### src/rtl/vga_bus_ctrl.sv
// vga_bus_ctrl: bus peripheral between the 8-bit processor bus and the VGA
// frame-buffer wrapper. Provides X/Y pixel access, the colour configuration
// register and a full-frame hardware fill engine.
// Optional build macro VGA_FILL_IRQ_EN adds a one-cycle IRQ pulse when a fill completes.
module vga_bus_ctrl #(
    parameter logic [7:0]  BASE_ADDR  = 8'hB0,
    parameter int          H_PIXELS   = 160,
    parameter int          V_PIXELS   = 120,
    parameter logic [15:0] COLOUR_RST = 16'hFF00
) (
    input  logic        CLK,
    input  logic        RESET,
    input  logic [7:0]  BUS_ADDR,
    input  logic [7:0]  BUS_DATA_IN,
    input  logic        BUS_WE,
    output logic [7:0]  BUS_DATA_OUT,
    output logic        BUS_DATA_OE,
    output logic [14:0] A_ADDR,
    output logic        A_DATA_IN,
    output logic        A_WE,
    input  logic        FB_RD_DATA,
    output logic [15:0] CONFIG_COLOURS,
    output logic        BUSY
`ifdef VGA_FILL_IRQ_EN
    ,
    output logic        IRQ
`endif
);

    typedef enum logic {IDLE, FILL} state_t;

    localparam logic [7:0] H_LIM   = 8'(H_PIXELS);
    localparam logic [6:0] V_LIM   = 7'(V_PIXELS);
    localparam logic [7:0] FX_LAST = 8'(H_PIXELS - 1);
    localparam logic [6:0] FY_LAST = 7'(V_PIXELS - 1);

    state_t      state, next_state;
    logic [7:0]  x_reg;
    logic [6:0]  y_reg;
    logic [7:0]  fx;
    logic [6:0]  fy;
    logic        fill_val;
    logic        pix_we;
    logic        pix_data;
    logic [7:0]  offset;
    logic        in_range;
    logic        wr;
    logic        rd;
    logic        fill_start;
    logic        fill_last;
    logic [7:0]  rd_mux;

    // Address decode: registers live at BASE_ADDR+0 .. BASE_ADDR+5.
    assign offset     = BUS_ADDR - BASE_ADDR;
    assign in_range   = (offset < 8'd6);
    assign wr         = in_range && BUS_WE;
    assign rd         = in_range && !BUS_WE;
    assign fill_start = wr && (offset == 8'd5) && BUS_DATA_IN[0] && (state == IDLE);
    assign fill_last  = (state == FILL) && (fx == FX_LAST) && (fy == FY_LAST);

    // State register for the fill engine.
    // NOTE: clocked blocks use non-blocking (<=) so every flop samples pre-edge values.
    always_ff @(posedge CLK or negedge RESET) begin
        if (!RESET) state <= IDLE;
        else        state <= next_state;
    end

    // Next-state and frame-buffer port drive; the sweep owns the A-port while filling.
    // NOTE: every signal gets a default first so no path leaves it unassigned (no latch).
    always_comb begin
        next_state = state;
        BUSY       = 1'b0;
        A_WE       = pix_we;
        A_DATA_IN  = pix_data;
        A_ADDR     = {y_reg, x_reg};
        case (state)
            IDLE: if (fill_start) next_state = FILL;
            FILL: begin
                BUSY      = 1'b1;
                A_WE      = 1'b1;
                A_DATA_IN = fill_val;
                A_ADDR    = {fy, fx};
                if (fill_last) next_state = IDLE;
            end
            default: next_state = IDLE;
        endcase
    end

    // Register writes, pixel-write strobe and fill sweep counters.
    always_ff @(posedge CLK or negedge RESET) begin
        if (!RESET) begin
            x_reg          <= 8'd0;
            y_reg          <= 7'd0;
            CONFIG_COLOURS <= COLOUR_RST;
            pix_we         <= 1'b0;
            pix_data       <= 1'b0;
            fill_val       <= 1'b0;
            fx             <= 8'd0;
            fy             <= 7'd0;
        end else begin
            pix_we <= 1'b0;
            if (wr) begin
                case (offset)
                    8'd0: x_reg <= BUS_DATA_IN;
                    8'd1: y_reg <= BUS_DATA_IN[6:0];
                    8'd2: if (state == IDLE && x_reg < H_LIM && y_reg < V_LIM) begin
                        pix_we   <= 1'b1;
                        pix_data <= BUS_DATA_IN[0];
                    end
                    8'd3: CONFIG_COLOURS[7:0]  <= BUS_DATA_IN;
                    8'd4: CONFIG_COLOURS[15:8] <= BUS_DATA_IN;
                    8'd5: if (fill_start) fill_val <= BUS_DATA_IN[1];
                    default: ;
                endcase
            end
            if (fill_start) begin
                fx <= 8'd0;
                fy <= 7'd0;
            end else if (state == FILL) begin
                if (fx == FX_LAST) begin
                    fx <= 8'd0;
                    fy <= fy + 7'd1;
                end else begin
                    fx <= fx + 8'd1;
                end
            end
        end
    end

    // Read-data selection for the addressed register.
    always_comb begin
        rd_mux = 8'd0;
        case (offset)
            8'd0: rd_mux = x_reg;
            8'd1: rd_mux = {1'b0, y_reg};
            8'd2: rd_mux = {7'd0, FB_RD_DATA};
            8'd3: rd_mux = CONFIG_COLOURS[7:0];
            8'd4: rd_mux = CONFIG_COLOURS[15:8];
            8'd5: rd_mux = {7'd0, BUSY};
            default: rd_mux = 8'd0;
        endcase
    end

    // Registered read port: data and OE appear one cycle after the address.
    always_ff @(posedge CLK or negedge RESET) begin
        if (!RESET) begin
            BUS_DATA_OUT <= 8'd0;
            BUS_DATA_OE  <= 1'b0;
        end else begin
            BUS_DATA_OE  <= rd;
            BUS_DATA_OUT <= rd ? rd_mux : 8'd0;
        end
    end

`ifdef VGA_FILL_IRQ_EN
    // Completion interrupt: high in the first cycle after the last fill pixel.
    always_ff @(posedge CLK or negedge RESET) begin
        if (!RESET) IRQ <= 1'b0;
        else        IRQ <= fill_last;
    end
`endif

endmodule

### config.mk
export PLATFORM = ihp-sg13g2
export DESIGN_NAME = vga_bus_ctrl
export DESIGN_NICKNAME = d
export VERILOG_FILES = /design/src/rtl/vga_bus_ctrl.sv
export SDC_FILE = /design/constraint.sdc
export NUM_CORES = 1
export LEC_CHECK = 0
export BUFFER_PORTS_ARGS = -buffer_cell sg13g2_buf_2
export CORE_AREA = 22 22 172 145
export CTS_CLUSTER_DIAMETER = 30
export DETAILED_ROUTE_END_ITERATION = 7
export DIE_AREA = 0 0 194 167
export PLACE_DENSITY = 0.5
export SLEW_MARGIN = 25
export SYNTH_ARGS = -nofsm -noshare
export SYNTH_HDL_FRONTEND = slang
export SYNTH_SLANG_ARGS = --single-unit
### constraint.sdc
create_clock -name CLK -period 1.7 [get_ports CLK]
set_input_delay 0.085 -clock CLK [delete_from_list [all_inputs] [get_ports CLK]]
set_output_delay 0.085 -clock CLK [all_outputs]
set_load 0.01 [all_outputs]
### ihp-sg13g2_excerpts/config.mk
# Excerpt of ihp-sg13g2/config.mk
# The design's config.mk overrides what is set with ?=.
export DONT_USE_CELLS += \
sg13g2_lgcp_1 \
sg13g2_sighold \
sg13g2_slgcp_1 \
sg13g2_dfrbp_2
export MIN_ROUTING_LAYER    ?= Metal2
export MAX_ROUTING_LAYER    ?= Metal5
### ihp-sg13g2_excerpts/tech.lef
# Excerpt of ihp-sg13g2/lef/sg13g2_tech.lef
LAYER Metal2
  TYPE ROUTING ;
  DIRECTION VERTICAL ;
  PITCH 0.48 ;
  WIDTH 0.20 ;
END Metal2
LAYER Metal3
  TYPE ROUTING ;
  DIRECTION HORIZONTAL ;
  PITCH 0.42 ;
  WIDTH 0.20 ;
END Metal3
LAYER Metal4
  TYPE ROUTING ;
  DIRECTION VERTICAL ;
  PITCH 0.48 ;
  WIDTH 0.20 ;
END Metal4
LAYER Metal5
  TYPE ROUTING ;
  DIRECTION HORIZONTAL ;
  PITCH 0.42 ;
  WIDTH 0.20 ;
END Metal5
# Excerpt of ihp-sg13g2/lef/sg13g2_stdcell.lef
SITE CoreSite
  CLASS CORE ;
  SIZE 0.48 BY 3.78 ;
END CoreSite
### ihp-sg13g2_excerpts/setRC.tcl
# Excerpt of ihp-sg13g2/setRC.tcl
# Resistance in kohm and capacitance in pF, per um of wire. Final timing uses extracted values instead.
set_layer_rc -layer Metal2 -resistance 2.53519E-03 -capacitance 1.69121E-04
set_layer_rc -layer Metal3 -resistance 1.54329E-03 -capacitance 1.82832E-04
set_layer_rc -layer Metal4 -resistance 6.31424E-04 -capacitance 1.66454E-04
set_layer_rc -layer Metal5 -resistance 6.84051E-04 -capacitance 8.57431E-05
set_wire_rc -signal -resistance 2.07259E-03 -capacitance 1.73072E-04
set_wire_rc -clock -resistance 2.48603E-03 -capacitance 1.44812E-04
### ihp-sg13g2_excerpts/cells.lib
/* Excerpt of the cell library that the flow read, with its values unchanged. It holds, for a
   selection of cell families, the type with the most instances after synthesis of run 1. Some cells
   of the worst setup path after layout of run 1 are included. Delay tables are given for some arcs
   of that path, cut to the rows and columns near its slews and loads. Where several tables fit an
   arc's edges, the slowest sets its delay; tables that set no delay on this path are left out. The
   other tables are samples, cut to their first index points. Everything else is left out. */
/* ihp-sg13g2/lib/sg13g2_stdcell_typ_1p20V_25C.lib */
library (sg13g2_stdcell_typ_1p20V_25C) {
  delay_model : table_lookup;
  capacitive_load_unit (1,pf);
  leakage_power_unit : "1pW";
  time_unit : "1ns";
  voltage_unit : "1V";
  nom_temperature : 25;
  nom_voltage : 1.2;
  operating_conditions (sg13g2_stdcell_typ_1p20V_25C) {
    process : 1;
    temperature : 25;
    voltage : 1.2;
  }
  power_lut_template (POWER_7x7ds1) {
    variable_1 : input_transition_time;
    variable_2 : total_output_net_capacitance;
  }
  lu_table_template (TIMING_DELAY_7x7ds1) {
    variable_1 : input_net_transition;
    variable_2 : total_output_net_capacitance;
  }
  power_lut_template (passive_POWER_7x1ds1) {
    variable_1 : input_transition_time;
  }
  cell (sg13g2_dfrbpq_1) {
    area : 48.9888;
    cell_leakage_power : 510.516;
    pin (Q) {
      direction : "output";
      function : "IQ";
      timing () {
        related_pin : "CLK";
        timing_sense : non_unate;
        timing_type : rising_edge;
        cell_rise (TIMING_DELAY_7x7ds1) {
          index_1 ("0.0186, 0.0966, 0.174");
          index_2 ("0.0234, 0.039");
          values ( \
            "0.221556, 0.264872", \
            "0.259702, 0.303134", \
            "0.28525, 0.328671" \
          );
        }
      }
    }
    pin (CLK) {
      direction : "input";
      capacitance : 0.00276968;
      internal_power () {
        rise_power (passive_POWER_7x1ds1) {
          index_1 ("0.0186, 0.0966");
          values ( \
            "0.0110468, 0.0106605" \
          );
        }
      }
    }
    pin (D) {
      direction : "input";
      capacitance : 0.00141962;
    }
    pin (RESET_B) {
      direction : "input";
      capacitance : 0.00508666;
    }
    ff (IQ,IQN) {
      clear : "RESET_B'";
      clocked_on : "CLK";
      next_state : "D";
    }
  }
  cell (sg13g2_mux2_1) {
    area : 18.144;
    cell_leakage_power : 246.339;
    pin (X) {
      direction : "output";
      function : "(!S*A0)+(S*A1)";
      timing () {
        related_pin : "S";
        timing_sense : negative_unate;
        timing_type : combinational;
        when : "(A0 * !A1)";
        cell_rise (TIMING_DELAY_7x7ds1) {
          index_1 ("0.0186, 0.0966, 0.174");
          index_2 ("0.001, 0.0234");
          values ( \
            "0.115562, 0.184804", \
            "0.148863, 0.218209", \
            "0.169573, 0.238893" \
          );
        }
      }
      internal_power () {
        related_pin : "S";
        rise_power (POWER_7x7ds1) {
          index_1 ("0.0186, 0.0966, 0.174");
          index_2 ("0.001, 0.0234");
          values ( \
            "0.00907677, 0.00945737", \
            "0.00898543, 0.00934673", \
            "0.00895423, 0.00924473" \
          );
        }
      }
    }
    pin (A0) {
      direction : "input";
      capacitance : 0.00278055;
    }
    pin (A1) {
      direction : "input";
      capacitance : 0.00288461;
    }
    pin (S) {
      direction : "input";
      capacitance : 0.00505031;
    }
  }
  cell (sg13g2_nand2_1) {
    area : 7.2576;
    cell_leakage_power : 81.2456;
    pin (Y) {
      direction : "output";
      function : "!(A*B)";
    }
    pin (A) {
      direction : "input";
      capacitance : 0.00288593;
    }
    pin (B) {
      direction : "input";
      capacitance : 0.00297812;
    }
  }
  cell (sg13g2_nand3_1) {
    area : 9.072;
    pin (Y) {
      direction : "output";
      function : "!(A*B*C)";
      timing () {
        related_pin : "C";
        timing_sense : negative_unate;
        timing_type : combinational;
        cell_fall (TIMING_DELAY_7x7ds1) {
          index_1 ("0.174, 0.3294");
          index_2 ("0.001, 0.0234, 0.039");
          values ( \
            "0.099889, 0.250183, 0.344842", \
            "0.123249, 0.295429, 0.395541" \
          );
        }
      }
    }
    pin (A) {
      direction : "input";
      capacitance : 0.00287977;
    }
    pin (B) {
      direction : "input";
      capacitance : 0.00300949;
    }
    pin (C) {
      direction : "input";
      capacitance : 0.00297917;
    }
  }
  cell (sg13g2_nand4_1) {
    area : 10.8864;
    pin (Y) {
      direction : "output";
      function : "!(A*B*C*D)";
      timing () {
        related_pin : "B";
        timing_sense : negative_unate;
        timing_type : combinational;
        cell_fall (TIMING_DELAY_7x7ds1) {
          index_1 ("0.0186, 0.0966, 0.174");
          index_2 ("0.001, 0.0234");
          values ( \
            "0.0712232, 0.249198", \
            "0.0971045, 0.281225", \
            "0.115536, 0.311595" \
          );
        }
      }
    }
    pin (A) {
      direction : "input";
      capacitance : 0.00287103;
    }
    pin (B) {
      direction : "input";
      capacitance : 0.00301034;
    }
    pin (C) {
      direction : "input";
      capacitance : 0.00302907;
    }
    pin (D) {
      direction : "input";
      capacitance : 0.00299934;
    }
  }
  cell (sg13g2_nor4_2) {
    area : 21.7728;
    pin (Y) {
      direction : "output";
      function : "!(A+B+C+D)";
      timing () {
        related_pin : "D";
        timing_sense : negative_unate;
        timing_type : combinational;
        cell_rise (TIMING_DELAY_7x7ds1) {
          index_1 ("0.0186, 0.0966, 0.174");
          index_2 ("0.001, 0.0468");
          values ( \
            "0.0622659, 0.339914", \
            "0.0865372, 0.365531", \
            "0.10441, 0.392836" \
          );
        }
      }
    }
    pin (A) {
      direction : "input";
      capacitance : 0.00575888;
    }
    pin (B) {
      direction : "input";
      capacitance : 0.00571716;
    }
    pin (C) {
      direction : "input";
      capacitance : 0.00567206;
    }
    pin (D) {
      direction : "input";
      capacitance : 0.00553397;
    }
  }
  cell (sg13g2_o21ai_1) {
    area : 9.072;
    cell_leakage_power : 126.64;
    pin (Y) {
      direction : "output";
      function : "!((A1+A2)*B1)";
    }
    pin (A1) {
      direction : "input";
      capacitance : 0.00337155;
    }
    pin (A2) {
      direction : "input";
      capacitance : 0.0033406;
    }
    pin (B1) {
      direction : "input";
      capacitance : 0.00320963;
    }
  }
  cell (sg13g2_or2_1) {
    area : 9.072;
    pin (X) {
      direction : "output";
      function : "(A+B)";
      timing () {
        related_pin : "B";
        timing_sense : positive_unate;
        timing_type : combinational;
        cell_fall (TIMING_DELAY_7x7ds1) {
          index_1 ("0.0186, 0.0966, 0.174");
          index_2 ("0.001, 0.0234, 0.039");
          values ( \
            "0.0860163, 0.150795, 0.186651", \
            "0.117977, 0.183621, 0.219802", \
            "0.140645, 0.207804, 0.244218" \
          );
        }
      }
    }
    pin (A) {
      direction : "input";
      capacitance : 0.00246875;
    }
    pin (B) {
      direction : "input";
      capacitance : 0.00229712;
    }
  }
}
# Yosys cells after proc, flatten, opt, wreduce, memory -nomap -nowiden
# Cells that the tools add are included.
# classes
n_reduce_logical	20
eq_ne	7
order_cmp	3
n_bitwise	1
n_mux	18
add_sub_neg	3
# ops
operator	n
$pmux 8 s6	1
$mux 8	4
$mux 7	3
$eq 8x2->1 const B	2
$eq 8x3->1 const B	2
$mux 15	1
$reduce_and 2->1	5
$logic_and 1x1->1	9
$add 8x1->8 const B	1
$eq 8x1->1 const B	1
$eq 8x8->1 const B	1
$logic_not 8->1	1
$lt 8x3->1 const B	1
$lt 8x8->1 const B	1
$mux 1	8
$sub 8x8->8 const B	1
$add 7x1->7 const B	1
$eq 7x7->1 const B	1
$lt 7x7->1 const B	1
$reduce_and 3->1	2
$reduce_bool 2->1	2
$pmux 1 s2	1
$logic_not 1->1	1
$not 1->1	1
# totals
inputBits	20
elab_cells	64
out_inout_bits	43
reg_bits	59

# Logic depth before layout (Yosys ltp)
# Gate-level depths: netlist of run 1.
# logic_depth
ltp_word	8
mapped_depth	7
mapped_depth_nobuf	5

# Worst setup path before layout of run 1
# OpenSTA, ideal clock, no wires.
# synth_path
path_type	reg2reg
start	register state
end	register fy[6]
path_buffers	1
path_slack_ns	0.513
period_less_slack_ns	1.187
stages_incl_launch_ff	7
arrival_ns	1.069
setup_ns	0.118
required_time_ns	1.582
path_cell_list	dfrbpq_1 buf_8 nand4_1 nor4_2 nand3_1 or2_1 mux2_1
# synth_between
elab_chain_cells	4
word_cells_on_any_way	6
cone_classes	mux: 1; bitwise: 1; reduce/logical: 4
# synth_rtl
item	line	text
start, declared	37	state_t state, next_state;
start signal, assigned	65	else state <= next_state;
$not 1->1	--	
$logic_and 1x1->1	58	assign fill_start = wr && (offset == 8'd5) && BUS_DATA_IN[0] && (state == IDLE);
$reduce_bool 2->1 (no line)	--	
$reduce_and 2->1 (no line)	--	
end signal, assigned	122	fy <= fy + 7'd1;
end, declared	41	logic [6:0] fy;
# Several ways; a longest one is shown, not always the timed one.
# A chain may end at the register's enable or synchronous reset.

# Worst setup path after layout of run 1
# Ends and elaborated chain as after synthesis.

# Cells and area after synthesis of run 1, for the excerpt's cell types
# synth_cell_usage
cell	n	total_area_um2
dfrbpq_1	59	2890.3
mux2_1	46	834.6
nand2_1	28	203.2
o21ai_1	21	190.5
nand3_1	8	72.6
nand4_1	7	76.2
nor4_2	3	65.3
or2_1	3	27.2
types not in the excerpt (21)	102	945.0
total	277	5305.0

# Cell delays on the worst setup path of the routed design of run 1
# Loads are pin plus wire capacitance. Wire resistance can move a delay away from a plain table lookup.
# layout_path_start
path_type	reg2reg
launch_clock_arrival_ns	0.2974
# layout_arcs
cell	pins	edges	input_wire_delay_ns	input_transition_ns	load_cap_pF	arc_delay_ns	out_arrival_ns
dfrbpq_1	CLK->Q	rise->rise	0.0000	0.0266	0.0342	0.2554	0.5527
nand4_1	B->Y	rise->fall	0.0003	0.1440	0.0102	0.1866	0.7396
nor4_2	D->Y	fall->rise	0.0000	0.1566	0.0323	0.2958	1.0355
nand3_1	C->Y	rise->fall	0.0007	0.3241	0.0109	0.1980	1.2342
or2_1	B->X	fall->fall	0.0001	0.1347	0.0066	0.1457	1.3800
mux2_1	S->X	fall->rise	0.0000	0.0396	0.0033	0.1317	1.5117
# layout_capture
arrival_ns	1.5117
required_time_ns	1.8820
path_slack_ns	0.3703

==> impl_results.md, run 1 <==
- Run status: finished with violations
- Failing checks: fanout limit
- Pre-antenna DRT Iters: 4
- CP max stage delay: roughly 0.30 ns
- ANT nets after route: 0
- Crit path cell chain: nand4_1 > nor4_2 > nand3_1 > or2_1 > mux2_1
- Peak supply drop: 8270 uV
- Sequential fraction of the synthesis area: 0.545
- WP data arrival: 1.51 ns
- HPWL after DPL: 9270 um
- RD Place Congestion: approximately 0.49
- All-Layer GR Usage: 0.0514
- CP Capture Type: flip-flop
- DRC: 0
- Final WL: between 10,000 and 15,000 um
- Reg clk slew, reported paths: 0.03 ns
- Max-fanout violation count: 1
- Tap Cells: 0
- Setup TNS: 0 ns
- Die H: between 150 and 200 um
- Max transition margin: 0.842
- Remaining Overflow, GRT: 0
- WL per Instance: 31.0 um
- Layout cell share with drive strength beyond 1: 0.226
- Number of global-route vias before repair: approximately 2,600
- H-tree depth: 4
- Max cap viols: 0
- Core area: ~18,000 um2
- Syn-to-layout area delta: 28.7%
- Worst reg2reg path startpoint: state
- Max FFs per register: 16
- DR vias/cell: 6.07
- Yosys cell types: 29
- Largest net degree at the start of global routing: 17
- Row count: 32
- CP Data Required Time: 1.88 ns
- Synth area leaders: dfrbpq_1 (54%), mux2_1 (16%), nand2_1 (3.8%)
- # nets final: 398
- Number of port buffers: between 60 and 70
- CP delay by family, top: simple AND/OR/NAND/NOR gates
- Share of the synthesized area in the top cell type: 0.545
- Slew Limit Fails: 0
- Top reg by flops: CONFIG_COLOURS
- Post-Syn Nets: ~300
- WL Metal3: 5550 um
- Worst setup path class: reg -> reg
- CP max stage cell: nor4_2
- CP startpoint: state
- CP Max Fanout: 8
- Routed length on Metal4: approximately 100 um
- Tcrit/Tclk final: 0.782
- Antenna Cells: 0
- Synth Register Bits: between 50 and 60
- CTS tree: built
- Detailed-route via count: about 2,300
- Cells after synthesis: between 200 and 300
- Hold Crit Class: in -> reg
- Die Area: approximately 32,000 um2
- Average cell area after synthesis: between 15 and 20 um2
- Max Fclk: 752 MHz
- RSZ-0062 raised after global routing: false
- Initial core utilization: 0.293
- Hold Fails Final Rpt: 0
- I/O pins: 63
- Die W: 194 um
- Min Tclk post-route: about 1.3 ns
- First-pass GRT wire length: approximately 18,000 um
- WL Metal2: approximately 6000 um
- Worst path buffer plus inverter count: 0
- Root Driver: buf_8
- Post-Syn Area: ~5300 um2
- Initial antenna violation count: 0
- CTS buffer count: 17
- Hold WS: 0.0187 ns
- Sink Count: just under 60
- Cell taking the most area after synthesis: dfrbpq_1
- Maximum buffer depth of the clock tree: 2
- Worst skew pair latency: 0.30 ns
- CTS resizes: 0
- Power Density: ~640 nW/um2
- Leakage Power: 747 nW
- DRT iter0 DRCs: 117
- Ys Warns: 1
- Fin Clk Skew: around 0.0093 ns
- Hold path start: BUS_DATA_IN[0]
- Worst-Margin Slew: roughly 0.40 ns
- Crit path launch type: flip-flop
- Setup violators final: 0
worst paths after layout:
path / slack, ns / to / cells past startpoint
setup reg to reg: 0.37 / fy[6] / 5
setup / recovery: 0.37 / fy[6] / 5
min in group asynchronous: 0.19 / fx[7] / 2
hold reg to reg: 0.28 / CONFIG_COLOURS[12] / 2
max in group asynchronous: 1.18 / state / 3
hold / removal: 0.02 / CONFIG_COLOURS[8] / 2
cell families (layout without fill, tap and decap cells):
family	count (synthesis)	count (layout)	synth area share
buffers and inverters	25	129	0.0356
AND/OR/NAND/NOR	101	101	0.173
multiplexers	46	46	0.157
flip-flops	59	59	0.545
XOR/XNOR	7	7	0.0192
AO/OA/AOI/OAI	39	39	0.0704
cells in the mapped netlist:
library cell / number
nand3b_1: 2
or2_1: 3
nor2_2: 1
xor2_1: 4
nand2_1: 28
and4_1: 2
or4_1: 1
o21ai_1: 21
nor4_2: 3
and3_1: 2
buf_4: 1
nand2_2: 1
a21oi_1: 9
mux2_1: 46
buf_1: 6
xnor2_1: 3
nand2b_1: 8
nand3_1: 8
a22oi_1: 8
buf_8: 1
buf_2: 4
nand4_1: 7
nor3_1: 3
inv_1: 13
a221oi_1: 1
dfrbpq_1: 59
nor2_1: 19
nor2b_1: 8
and2_1: 5
through the flow:
step	setup WS [ns]	power, mW	cell area, um2	std cells	utilization
CTS	0.390	4.42	6830	381	0.377
finish	0.370	4.38	6830	381	0.377
global placement	0.350	2.46	5930	352	0.328
global route	0.258	4.52	6830	381	0.377
detailed placement	0.352	2.46	5930	352	0.328
floorplan	0.513	2.28	5310	277	-
power by group:
part           total, mW  switching, mW  internal, mW
sequential          2.09         0.0793          2.01
combinational      0.356          0.170         0.185
clock               1.94          0.523          1.41
area by class of cell:
| class | instances | area [um2] |
|---|---|---|
| flip-flops and latches | 59 | 2890 |
| fillers | 1150 | 11300 |
| inverters | 13 | 70.8 |
| clock buffers | 17 | 749 |
| repair buffers | 94 | 862 |
| multi-input cells | 193 | 2230 |
| clock inverters | 5 | 27.2 |
routing by layer:
metal   vias to the layer above  share of wire  global-route usage
Metal1                     1219              -                   -
Metal2                     1060           0.52               0.119
Metal3                       30           0.47              0.0895
Metal5                        -         0.0022                   0
Metal4                        5         0.0085                   0
what timing repair did:
item	4_1_cts	5_1_grt
setup buffers	0	0
hold endpoints to repair	8	0
hold buffers	7	0
placed cells by master, fill, tap and decap left out:
cell type,netlist,layout
nand2_2,1,1
buf_8,1,1
o21ai_1,21,21
nand3_1,8,8
xor2_1,4,4
and3_1,2,2
dfrbpq_1,59,59
buf_2,4,64
and2_1,5,5
and4_1,2,2
mux2_1,46,46
nor3_1,3,3
buf_16,0,16
nor4_2,3,3
nor2_2,1,1
nand4_1,7,7
nand3b_1,2,2
xnor2_1,3,3
a21oi_1,9,9
nand2b_1,8,8
a221oi_1,1,1
inv_1,13,18
a22oi_1,8,8
or2_1,3,3
or4_1,1,1
nor2_1,19,19
nor2b_1,8,8
dlygate4sd3_1,0,7
nand2_1,28,28
buf_1,6,23
(Power assumes the default switching activity.)
==> run 2: changes to the inputs <==
--- a/config.mk
+++ b/config.mk
@@ -5,12 +5,13 @@
 export SDC_FILE = /design/constraint.sdc
 export NUM_CORES = 1
 export LEC_CHECK = 0
+export ABC_AREA = 1
 export BUFFER_PORTS_ARGS = -buffer_cell sg13g2_buf_2
-export CORE_AREA = 22 22 172 145
+export CORE_AREA = 22 22 176 148
 export CTS_CLUSTER_DIAMETER = 30
 export DETAILED_ROUTE_END_ITERATION = 7
-export DIE_AREA = 0 0 194 167
-export PLACE_DENSITY = 0.5
+export DIE_AREA = 0 0 198 170
+export PLACE_DENSITY = 0.51
 export SLEW_MARGIN = 25
 export SYNTH_ARGS = -nofsm -noshare
 export SYNTH_HDL_FRONTEND = slang
==> constraint.sdc (replaced) <==
create_clock -name CLK -period 1.12 [get_ports CLK]
set_input_delay 0.056 -clock CLK [delete_from_list [all_inputs] [get_ports CLK]]
set_output_delay 0.056 -clock CLK [all_outputs]
set_load 0.01 [all_outputs]
==> impl_results.md, run 2 <==
- Hold Crit Class: in -> reg (unchanged)
- Largest net degree at the start of global routing: 17 (unchanged)
- Worst skew pair latency: 0.29 ns (was 0.30 ns)
- Die Area: 33,700 um2 (was 32,400 um2)
- Ys Warns: 1 (unchanged)
- CP delay by family, top: buffers and inverters (was simple AND/OR/NAND/NOR gates)
- DRC: 0 (unchanged)
- Max Fclk: roughly 970 MHz
- Post-Syn Area: 5560 um2 (was 5310 um2)
- DRT iter0 DRCs: 123 (was 117)
- Peak supply drop: 14,200 uV (was 8270 uV)
- Core area: 19,200 um2 (was 18,100 um2)
- Cell depth of the worst setup path: 4 (was 5)
- Crit path launch type: flip-flop (unchanged)
- Min Tclk post-route: 1.03 ns
- Max FFs per register: 16 (unchanged)
- DR vias/cell: 5.65 (was 6.07)
- Post-Syn Nets: 395 (was 297)
- Tap Cells: 0 (unchanged)
- FILL cells: 1,238 (was 1,150)
- RD Place Congestion: 0.528 (was 0.485)
- ANT nets after route: 0 (unchanged)
- Dpl ws: 0.0166 ns (was 0.352 ns)
- Synth area leaders: dfrbpq_1 (52%), nand2_1 (11%), o21ai_1 (9.5%) (was dfrbpq_1 (54%), mux2_1 (16%), nand2_1 (3.8%))
- Syn-to-layout area delta: 32.6% (was 28.7%)
- Number of port buffers: 62 (unchanged)
- Sequential fraction of the synthesis area: 0.520 (was 0.545)
- Crit path cell chain: buf_8 > buf_2 > o21ai_1 > buf_2 (was nand4_1 > nor4_2 > nand3_1 > or2_1 > mux2_1)
- CP max stage delay: 0.20 ns (was 0.30 ns)
- Number of global-route vias before repair: 2,927 (was 2,579)
- Max cap viols: 0 (unchanged)
- Tcrit/Tclk final: 0.923
- Worst path buffer plus inverter count: 3 (was 0)
- Row count: 33 (was 32)
- Average cell area after synthesis: 14.8 um2 (was 19.2 um2)
- Sink Count: 59 (unchanged)
- Commonest non-fill, non-tap cell in the layout: nand2_1 (was buf_2)
- First-pass GRT wire length: 19,800 um (was 17,900 um)
- Max-fanout violation count: 1 (unchanged)
- Maximum buffer depth of the clock tree: 2 (unchanged)
- Top reg by flops: CONFIG_COLOURS (unchanged)
- CP Data Required Time: 1.06 ns (was 1.88 ns)
- Max transition margin: 0.901 (was 0.842)
- Worst-Margin Slew: 0.249 ns (was 0.397 ns)
- Antenna Cells: 0 (unchanged)
- Reg clk slew, reported paths: 0.03 ns (about the same)
- Reg2Reg Depth: 9 (was 5)
- H-tree depth: 4 (unchanged)
- Layout cell share with drive strength beyond 1: 0.241 (was 0.226)
- Failing checks: fanout limit (unchanged)
- Hold depth: 5 (was 2)
- I/O pins: 63 (unchanged)
- Cells after synthesis: 375 (was 277)
- CP max stage cell: dfrbpq_2 (was nor4_2)
- Initial antenna violation count: 0 (unchanged)
- Setup violators final: 0 (unchanged)
- RSZ-0062 raised after global routing: false (unchanged)
- Finished Core Util: 0.385 (was 0.377)
- Root Driver: buf_8 (unchanged)
- CP Capture Type: primary output (was flip-flop)
- HPWL after DPL: 10,700 um (was 9270 um)
- Initial core utilization: 0.290 (was 0.293)
- Remaining Overflow, GRT: 0 (unchanged)
- Worst setup path class: reg -> out (was reg -> reg)
- Power Density: 835 nW/um2 (was 642 nW/um2)
- WP data arrival: 0.98 ns (was 1.51 ns)
- Share of the synthesized area in the top cell type: 0.520 (was 0.545)
- CTS buffer count: 17 (unchanged)
- Yosys cell types: 28 (was 29)
- CTS tree: built (unchanged)
- WL per Instance: 26.4 um (was 31.0 um)
- Synth Flop Type: dfrbpq_1 (unchanged)
- Synth Register Bits: 59 (unchanged)
- Run status: finished with violations (unchanged)
- Most common cell in the netlist: nand2_1 (was dfrbpq_1)
- Most common cell on crit path: buf_2
- Cell taking the most area after synthesis: dfrbpq_1 (unchanged)
- Post-synth top cells: nand2_1 (81), dfrbpq_1 (59), o21ai_1 (58), inv_1 (46), nor2_1 (34) (was dfrbpq_1 (59), mux2_1 (46), nand2_1 (28), o21ai_1 (21), nor2_1 (19))
- CP Max Fanout: 8 (unchanged)
- Setup TNS: 0 ns (unchanged)
- Power after layout: 6.16 mW (was 4.38 mW)
- Fin Clk Skew: 0.00641 ns (was 0.00932 ns)
- Detailed-route via count: 2,834 (was 2,314)
- All-Layer GR Usage: 0.0542 (was 0.0514)
- Die H: 170 um (was 167 um)
- Most frequent cells in the layout: nand2_1 (80), buf_2 (75), dfrbpq_1 (58), o21ai_1 (58), inv_1 (50) (was buf_2 (64), dfrbpq_1 (59), mux2_1 (46), nand2_1 (28), buf_1 (23))
- Final worst slack: 0.0860 ns (was 0.370 ns)
- # nets final: 519 (was 398)
- Slew Limit Fails: 0 (unchanged)
- Hold Fails Final Rpt: 0 (unchanged)
- Final WL: 13,300 um (was 11,800 um)
- Die W: 198 um (was 194 um)
- Pre-antenna DRT Iters: 4 (unchanged)
- Leakage Power: 779 nW (was 747 nW)
==> run 2: changes by cell type in the layout (fill, tap and decap cells not counted), sizes merged, moves of 4 or more <==
| cell | previous run | this run |
|---|---|---|
| nand2 | 29 | 87 |
| mux2 | 46 | 2 |
| o21ai | 21 | 58 |
| inv | 18 | 54 |
| buf | 104 | 126 |
| nor2 | 20 | 36 |
| nand4 | 7 | 18 |
| nor3 | 3 | 12 |
| a22oi | 8 | 0 |
| nor2b | 8 | 3 |
| nand2b | 8 | 4 |
==> run 2: kinds of logic after synthesis <==
group                  count (synthesis)  share of synthesized area
multiplexers                           2                    0.00652
AO/OA/AOI/OAI                         69                      0.115
flip-flops                            59                      0.520
AND/OR/NAND/NOR                      174                      0.261
buffers and inverters                 63                     0.0773
XOR/XNOR                               8                     0.0209
==> run 2: path summary, 6_finish.rpt <==
kind	startpoint	to	slack (ns)
max reg2reg	fx[0]	fy[6]	0.10
max	state	A_ADDR[11]	0.09
min in group asynchronous	RESET	BUS_DATA_OUT[5]	0.35
max in group asynchronous	RESET	fy[1]	0.35
min	BUS_ADDR[0]	pix_we	0.1
min reg2reg	y_reg[2]	y_reg[2]	0.29
==> run 2: report_power, final <==
part	switching [mW]	internal (mW)
Sequential	0.0329	2.90
Combinational	0.160	0.132
Clock	0.789	2.15
==> run 2: layout make-up <==
| class | instances | area [um2] | share of cell area |
|---|---|---|---|
| sequential | 59 | 2890 | 0.392 |
| multi-input combinational | 253 | 2250 | 0.306 |
| timing repair buffer | 119 | 1180 | 0.160 |
| clock buffer | 17 | 749 | 0.102 |
| inverter | 49 | 274 | 0.0372 |
| clock inverter | 5 | 27.2 | 0.00369 |
==> run 2: tightest hold or removal path: cells and delay by family <==
| kind | cells | cell delay (ns) |
|---|---|---|
| simple gates | 3 | 0.20 |
| buf+inv | 2 | 0.10 |
==> run 2: timing repair <==
item,CTS,global route
setup endpoints to repair,9,11
hold endpoints to repair,15,0
resized for setup,6,7
hold buffers,10,0
setup buffers,0,1
pin swaps,0,2
==> run 2: routing by layer <==
layer | up-vias | global-route usage | routed length, um
Metal4 | 2 | 0.00174 | 249
Metal5 | - | 0 | 16
Metal2 | 1252 | 0.125 | 6630
Metal1 | 1521 | - | -
Metal3 | 59 | 0.0937 | 6380
==> run 2: per-stage QoR <==
| stage | hold slack (ns) | instance area, um2 | instances |
|---|---|---|---|
| 6_report | 0.0982 | 7370 | 502 |
| 5_1_grt | 0.104 | 7370 | 502 |
| 4_1_cts | 0.0844 | 7340 | 501 |
| 3_5_place_dp | 0.210 | 6370 | 469 |
| 3_3_place_gp | 0.207 | 6370 | 469 |
| 2_1_floorplan | 0.127 | 5560 | 375 |
==> run 3: changes to the inputs <==
--- a/config.mk
+++ b/config.mk
@@ -6,11 +6,12 @@
 export NUM_CORES = 1
 export LEC_CHECK = 0
 export ABC_AREA = 1
+export ABC_CLOCK_PERIOD_IN_PS = 1120
 export BUFFER_PORTS_ARGS = -buffer_cell sg13g2_buf_2
-export CORE_AREA = 22 22 176 148
+export CORE_AREA = 17 17 171 143
 export CTS_CLUSTER_DIAMETER = 30
 export DETAILED_ROUTE_END_ITERATION = 7
-export DIE_AREA = 0 0 198 170
+export DIE_AREA = 0 0 188 160
 export PLACE_DENSITY = 0.51
 export SLEW_MARGIN = 25
 export SYNTH_ARGS = -nofsm -noshare
==> impl_results.md, run 3 (synthesized netlist as in run 2, its figures left out) <==
- WP data arrival: 0.98 ns (about the same)
- Top reg by flops: CONFIG_COLOURS (unchanged)
- Hold Crit Class: in -> reg (unchanged)
- Worst skew pair latency: 0.29 ns (about the same)
- Peak supply drop: 14,100 uV (was 14,200 uV)
- Reg2Reg Depth: 8 (was 9)
- CP max stage cell: dfrbpq_2 (unchanged)
- Pre-antenna DRT Iters: 4 (unchanged)
- Psw: 1.01 mW (was 0.981 mW)
- RD Place Congestion: 0.508 (was 0.528)
- Maximum buffer depth of the clock tree: 2 (unchanged)
- CP delay by family, top: buffers and inverters (unchanged)
- Worst Hold End: BUS_DATA_OE (was pix_we)
- Worst reg2reg path startpoint: state (was fx[0])
- Combinational Power Share: 0.049 (was 0.047)
- Min Tclk post-route: 1.04 ns (was 1.03 ns)
- Switching share of power: 0.163 (was 0.159)
- Number of global-route vias before repair: 3,161 (was 2,927)
- Leakage Power: 732 nW (was 779 nW)
- CP Data Required Time: 1.06 ns (about the same)
- Failing checks: fanout limit (unchanged)
- Number of port buffers: 62 (unchanged)
- First-pass GRT wire length: 20,600 um (was 19,800 um)
- Max-fanout violation count: 1 (unchanged)
- Sequential share of power: 0.473 (was 0.476)
- Row count: 32 (was 33)
- WL Metal3: 6010 um (was 6380 um)
- Root Driver: buf_8 (unchanged)
- All-Layer GR Usage: 0.0605 (was 0.0542)
- DRC: 0 (unchanged)
- Initial antenna violation count: 0 (unchanged)
- RSZ-0062 raised after global routing: false (unchanged)
- I/O pins: 63 (unchanged)
- Layout cell share with drive strength beyond 1: 0.234 (was 0.241)
- Worst setup path class: reg -> out (unchanged)
- WL per Instance: 25.1 um (was 26.4 um)
- Fin Clk Skew: 0.00458 ns (was 0.00641 ns)
- Syn-to-layout area delta: 34.1% (was 32.6%)
- Setup TNS: 0 ns (unchanged)
- Commonest non-fill, non-tap cell in the layout: nand2_1 (unchanged)
- Die H: 160 um (was 170 um)
- DRT iter0 DRCs: 141 (was 123)
- Core area: 18,600 um2 (was 19,200 um2)
- Worst-Margin Slew: 0.248 ns (was 0.249 ns)
- Hold path start: BUS_ADDR[5] (was BUS_ADDR[0])
- Run status: finished with violations (unchanged)
- Die Area: 30,100 um2 (was 33,700 um2)
- Die W: 188 um (was 198 um)
- Routed length on Metal4: 193 um (was 249 um)
- Final worst slack: 0.0832 ns (was 0.0860 ns)
- Worst path buffer plus inverter count: 4 (was 3)
- Placed Area: 6460 um2 (was 6370 um2)
- CP Max Fanout: 3 (was 8)
- Initial core utilization: 0.299 (was 0.290)
- R2R setup slack: 0.10 ns (about the same)
- Reg-to-reg endpoint: fy[1] (was fy[6])
- Remaining Overflow, GRT: 0 (unchanged)
- Largest net degree at the start of global routing: 17 (unchanged)
- CP max stage delay: 0.20 ns (about the same)
- Hold depth: 5 (unchanged)
- CP Capture Type: primary output (unchanged)
- Max FFs per register: 16 (unchanged)
- Hold WS: 0.0566 ns (was 0.0982 ns)
- CTS buffer count: 17 (unchanged)
- Slew Limit Fails: 0 (unchanged)
- HPWL after DPL: 10,400 um (was 10,700 um)
- Reg clk slew, reported paths: 0.03 ns (about the same)
- Power share of the clock group: 0.478 (was 0.477)
- Crit path cell chain: buf_1 > buf_1 > nand2_1 > inv_1 > a21o_1 > buf_2 (was buf_8 > buf_2 > o21ai_1 > buf_2)
- Max Fclk: 965 MHz (was 967 MHz)
- Antenna Cells: 0 (unchanged)
- Hold Fails Final Rpt: 0 (unchanged)
- Final instance area: 7460 um2 (was 7370 um2)
- Dpl ws: -0.0646 ns (was 0.0166 ns)
- ANT nets after route: 0 (unchanged)
- Max cap viols: 0 (unchanged)
- H-tree depth: 4 (unchanged)
- Pint: 5.18 mW (about the same)
- Detailed-route via count: 2,857 (was 2,834)
- Max transition margin: 0.901 (about the same)
- WL Metal2: 6660 um (was 6630 um)
- Sink Count: 59 (unchanged)
- Tcrit/Tclk final: 0.926 (was 0.923)
- # nets final: 530 (was 519)
- DR vias/cell: 5.57 (was 5.65)
- Power Density: 830 nW/um2 (was 835 nW/um2)
- Most frequent cells in the layout: nand2_1 (80), buf_2 (72), dfrbpq_1 (58), o21ai_1 (58), inv_1 (49) (was nand2_1 (80), buf_2 (75), dfrbpq_1 (58), o21ai_1 (58), inv_1 (50))
- Final WL: 12,900 um (was 13,300 um)
- Most common cell on crit path: buf_1 (was buf_2)
- Setup violators final: 0 (unchanged)
- Crit path launch type: flip-flop (unchanged)
- Tap Cells: 0 (unchanged)
- CTS tree: built (unchanged)
run 3: changes by cell type in the layout (fill, tap and decap cells not counted), sizes merged:
cell / before / now
buf: 126 / 137
run 3: how the worst max path moves through the flow:
stage / startpoint / endpoint / slack [ns] / depth (start not counted)
floorplan: fx[1] / fy[1] / 0.15 / 9
global placement: BUS_ADDR[6] / CONFIG_COLOURS[4] / -0.004 / 8
detailed placement: BUS_ADDR[6] / CONFIG_COLOURS[5] / -0.06 / 8
CTS: fx[0] / fy[1] / 0.01 / 9
global route: state / fy[3] / 0.0004 / 8
finish: state / A_ADDR[0] / 0.08 / 6
run 3: final cells by class:
cell class	count	area (um2)
clock buffer	17	749
clock inverter	5	27.2
fill	1212	11100
inverter	49	276
multi-input combinational	253	2250
sequential	59	2890
timing repair buffer	130	1270
run 3: repair_timing:
| item | CTS | global route |
|---|---|---|
| gates resized for setup | 6 | 6 |
| hold buffers | 10 | 0 |
| hold endpoints to repair | 14 | 0 |
| gates cloned | 0 | 0 |
| setup buffers | 0 | 2 |
| setup endpoints to repair | 8 | 12 |
run 3: tightest hold or removal path: stages:
cell and delay, ns:
buf_2 0.06, nand2_2 0.05, nor2_2 0.05, nand2_1 0.04
nor2_1 0.05
run 3: power by group through the flow:
| stage | sequential (mW) | clock (mW) | combinational (mW) |
|---|---|---|---|
| floorplan | 2.95 | 0 | 0.125 |
| global placement | 2.95 | 0 | 0.279 |
| detailed placement | 2.95 | 0 | 0.283 |
| CTS | 2.93 | 3.00 | 0.306 |
| global route | 2.93 | 3.09 | 0.342 |
| finish | 2.93 | 2.96 | 0.302 |
run 3: routing by layer:
metal | GRT usage | part of all wire | vias to the layer above
Metal4 | 0.00149 | 0.015 | 0
Metal1 | - | - | 1549
Metal2 | 0.142 | 0.52 | 1266
Metal3 | 0.103 | 0.47 | 42
Metal5 | 0 | 0 | -
run 3: through the flow:
| stage | power [mW] | std cells | utilization |
|---|---|---|---|
| after CTS | 6.23 | 511 | 0.400 |
| after global placement | 3.23 | 479 | 0.348 |
| after global routing | 6.36 | 513 | 0.402 |
| final | 6.19 | 513 | 0.402 |
| after floorplan | 3.08 | 375 | - |
| after detailed placement | 3.23 | 479 | 0.348 |
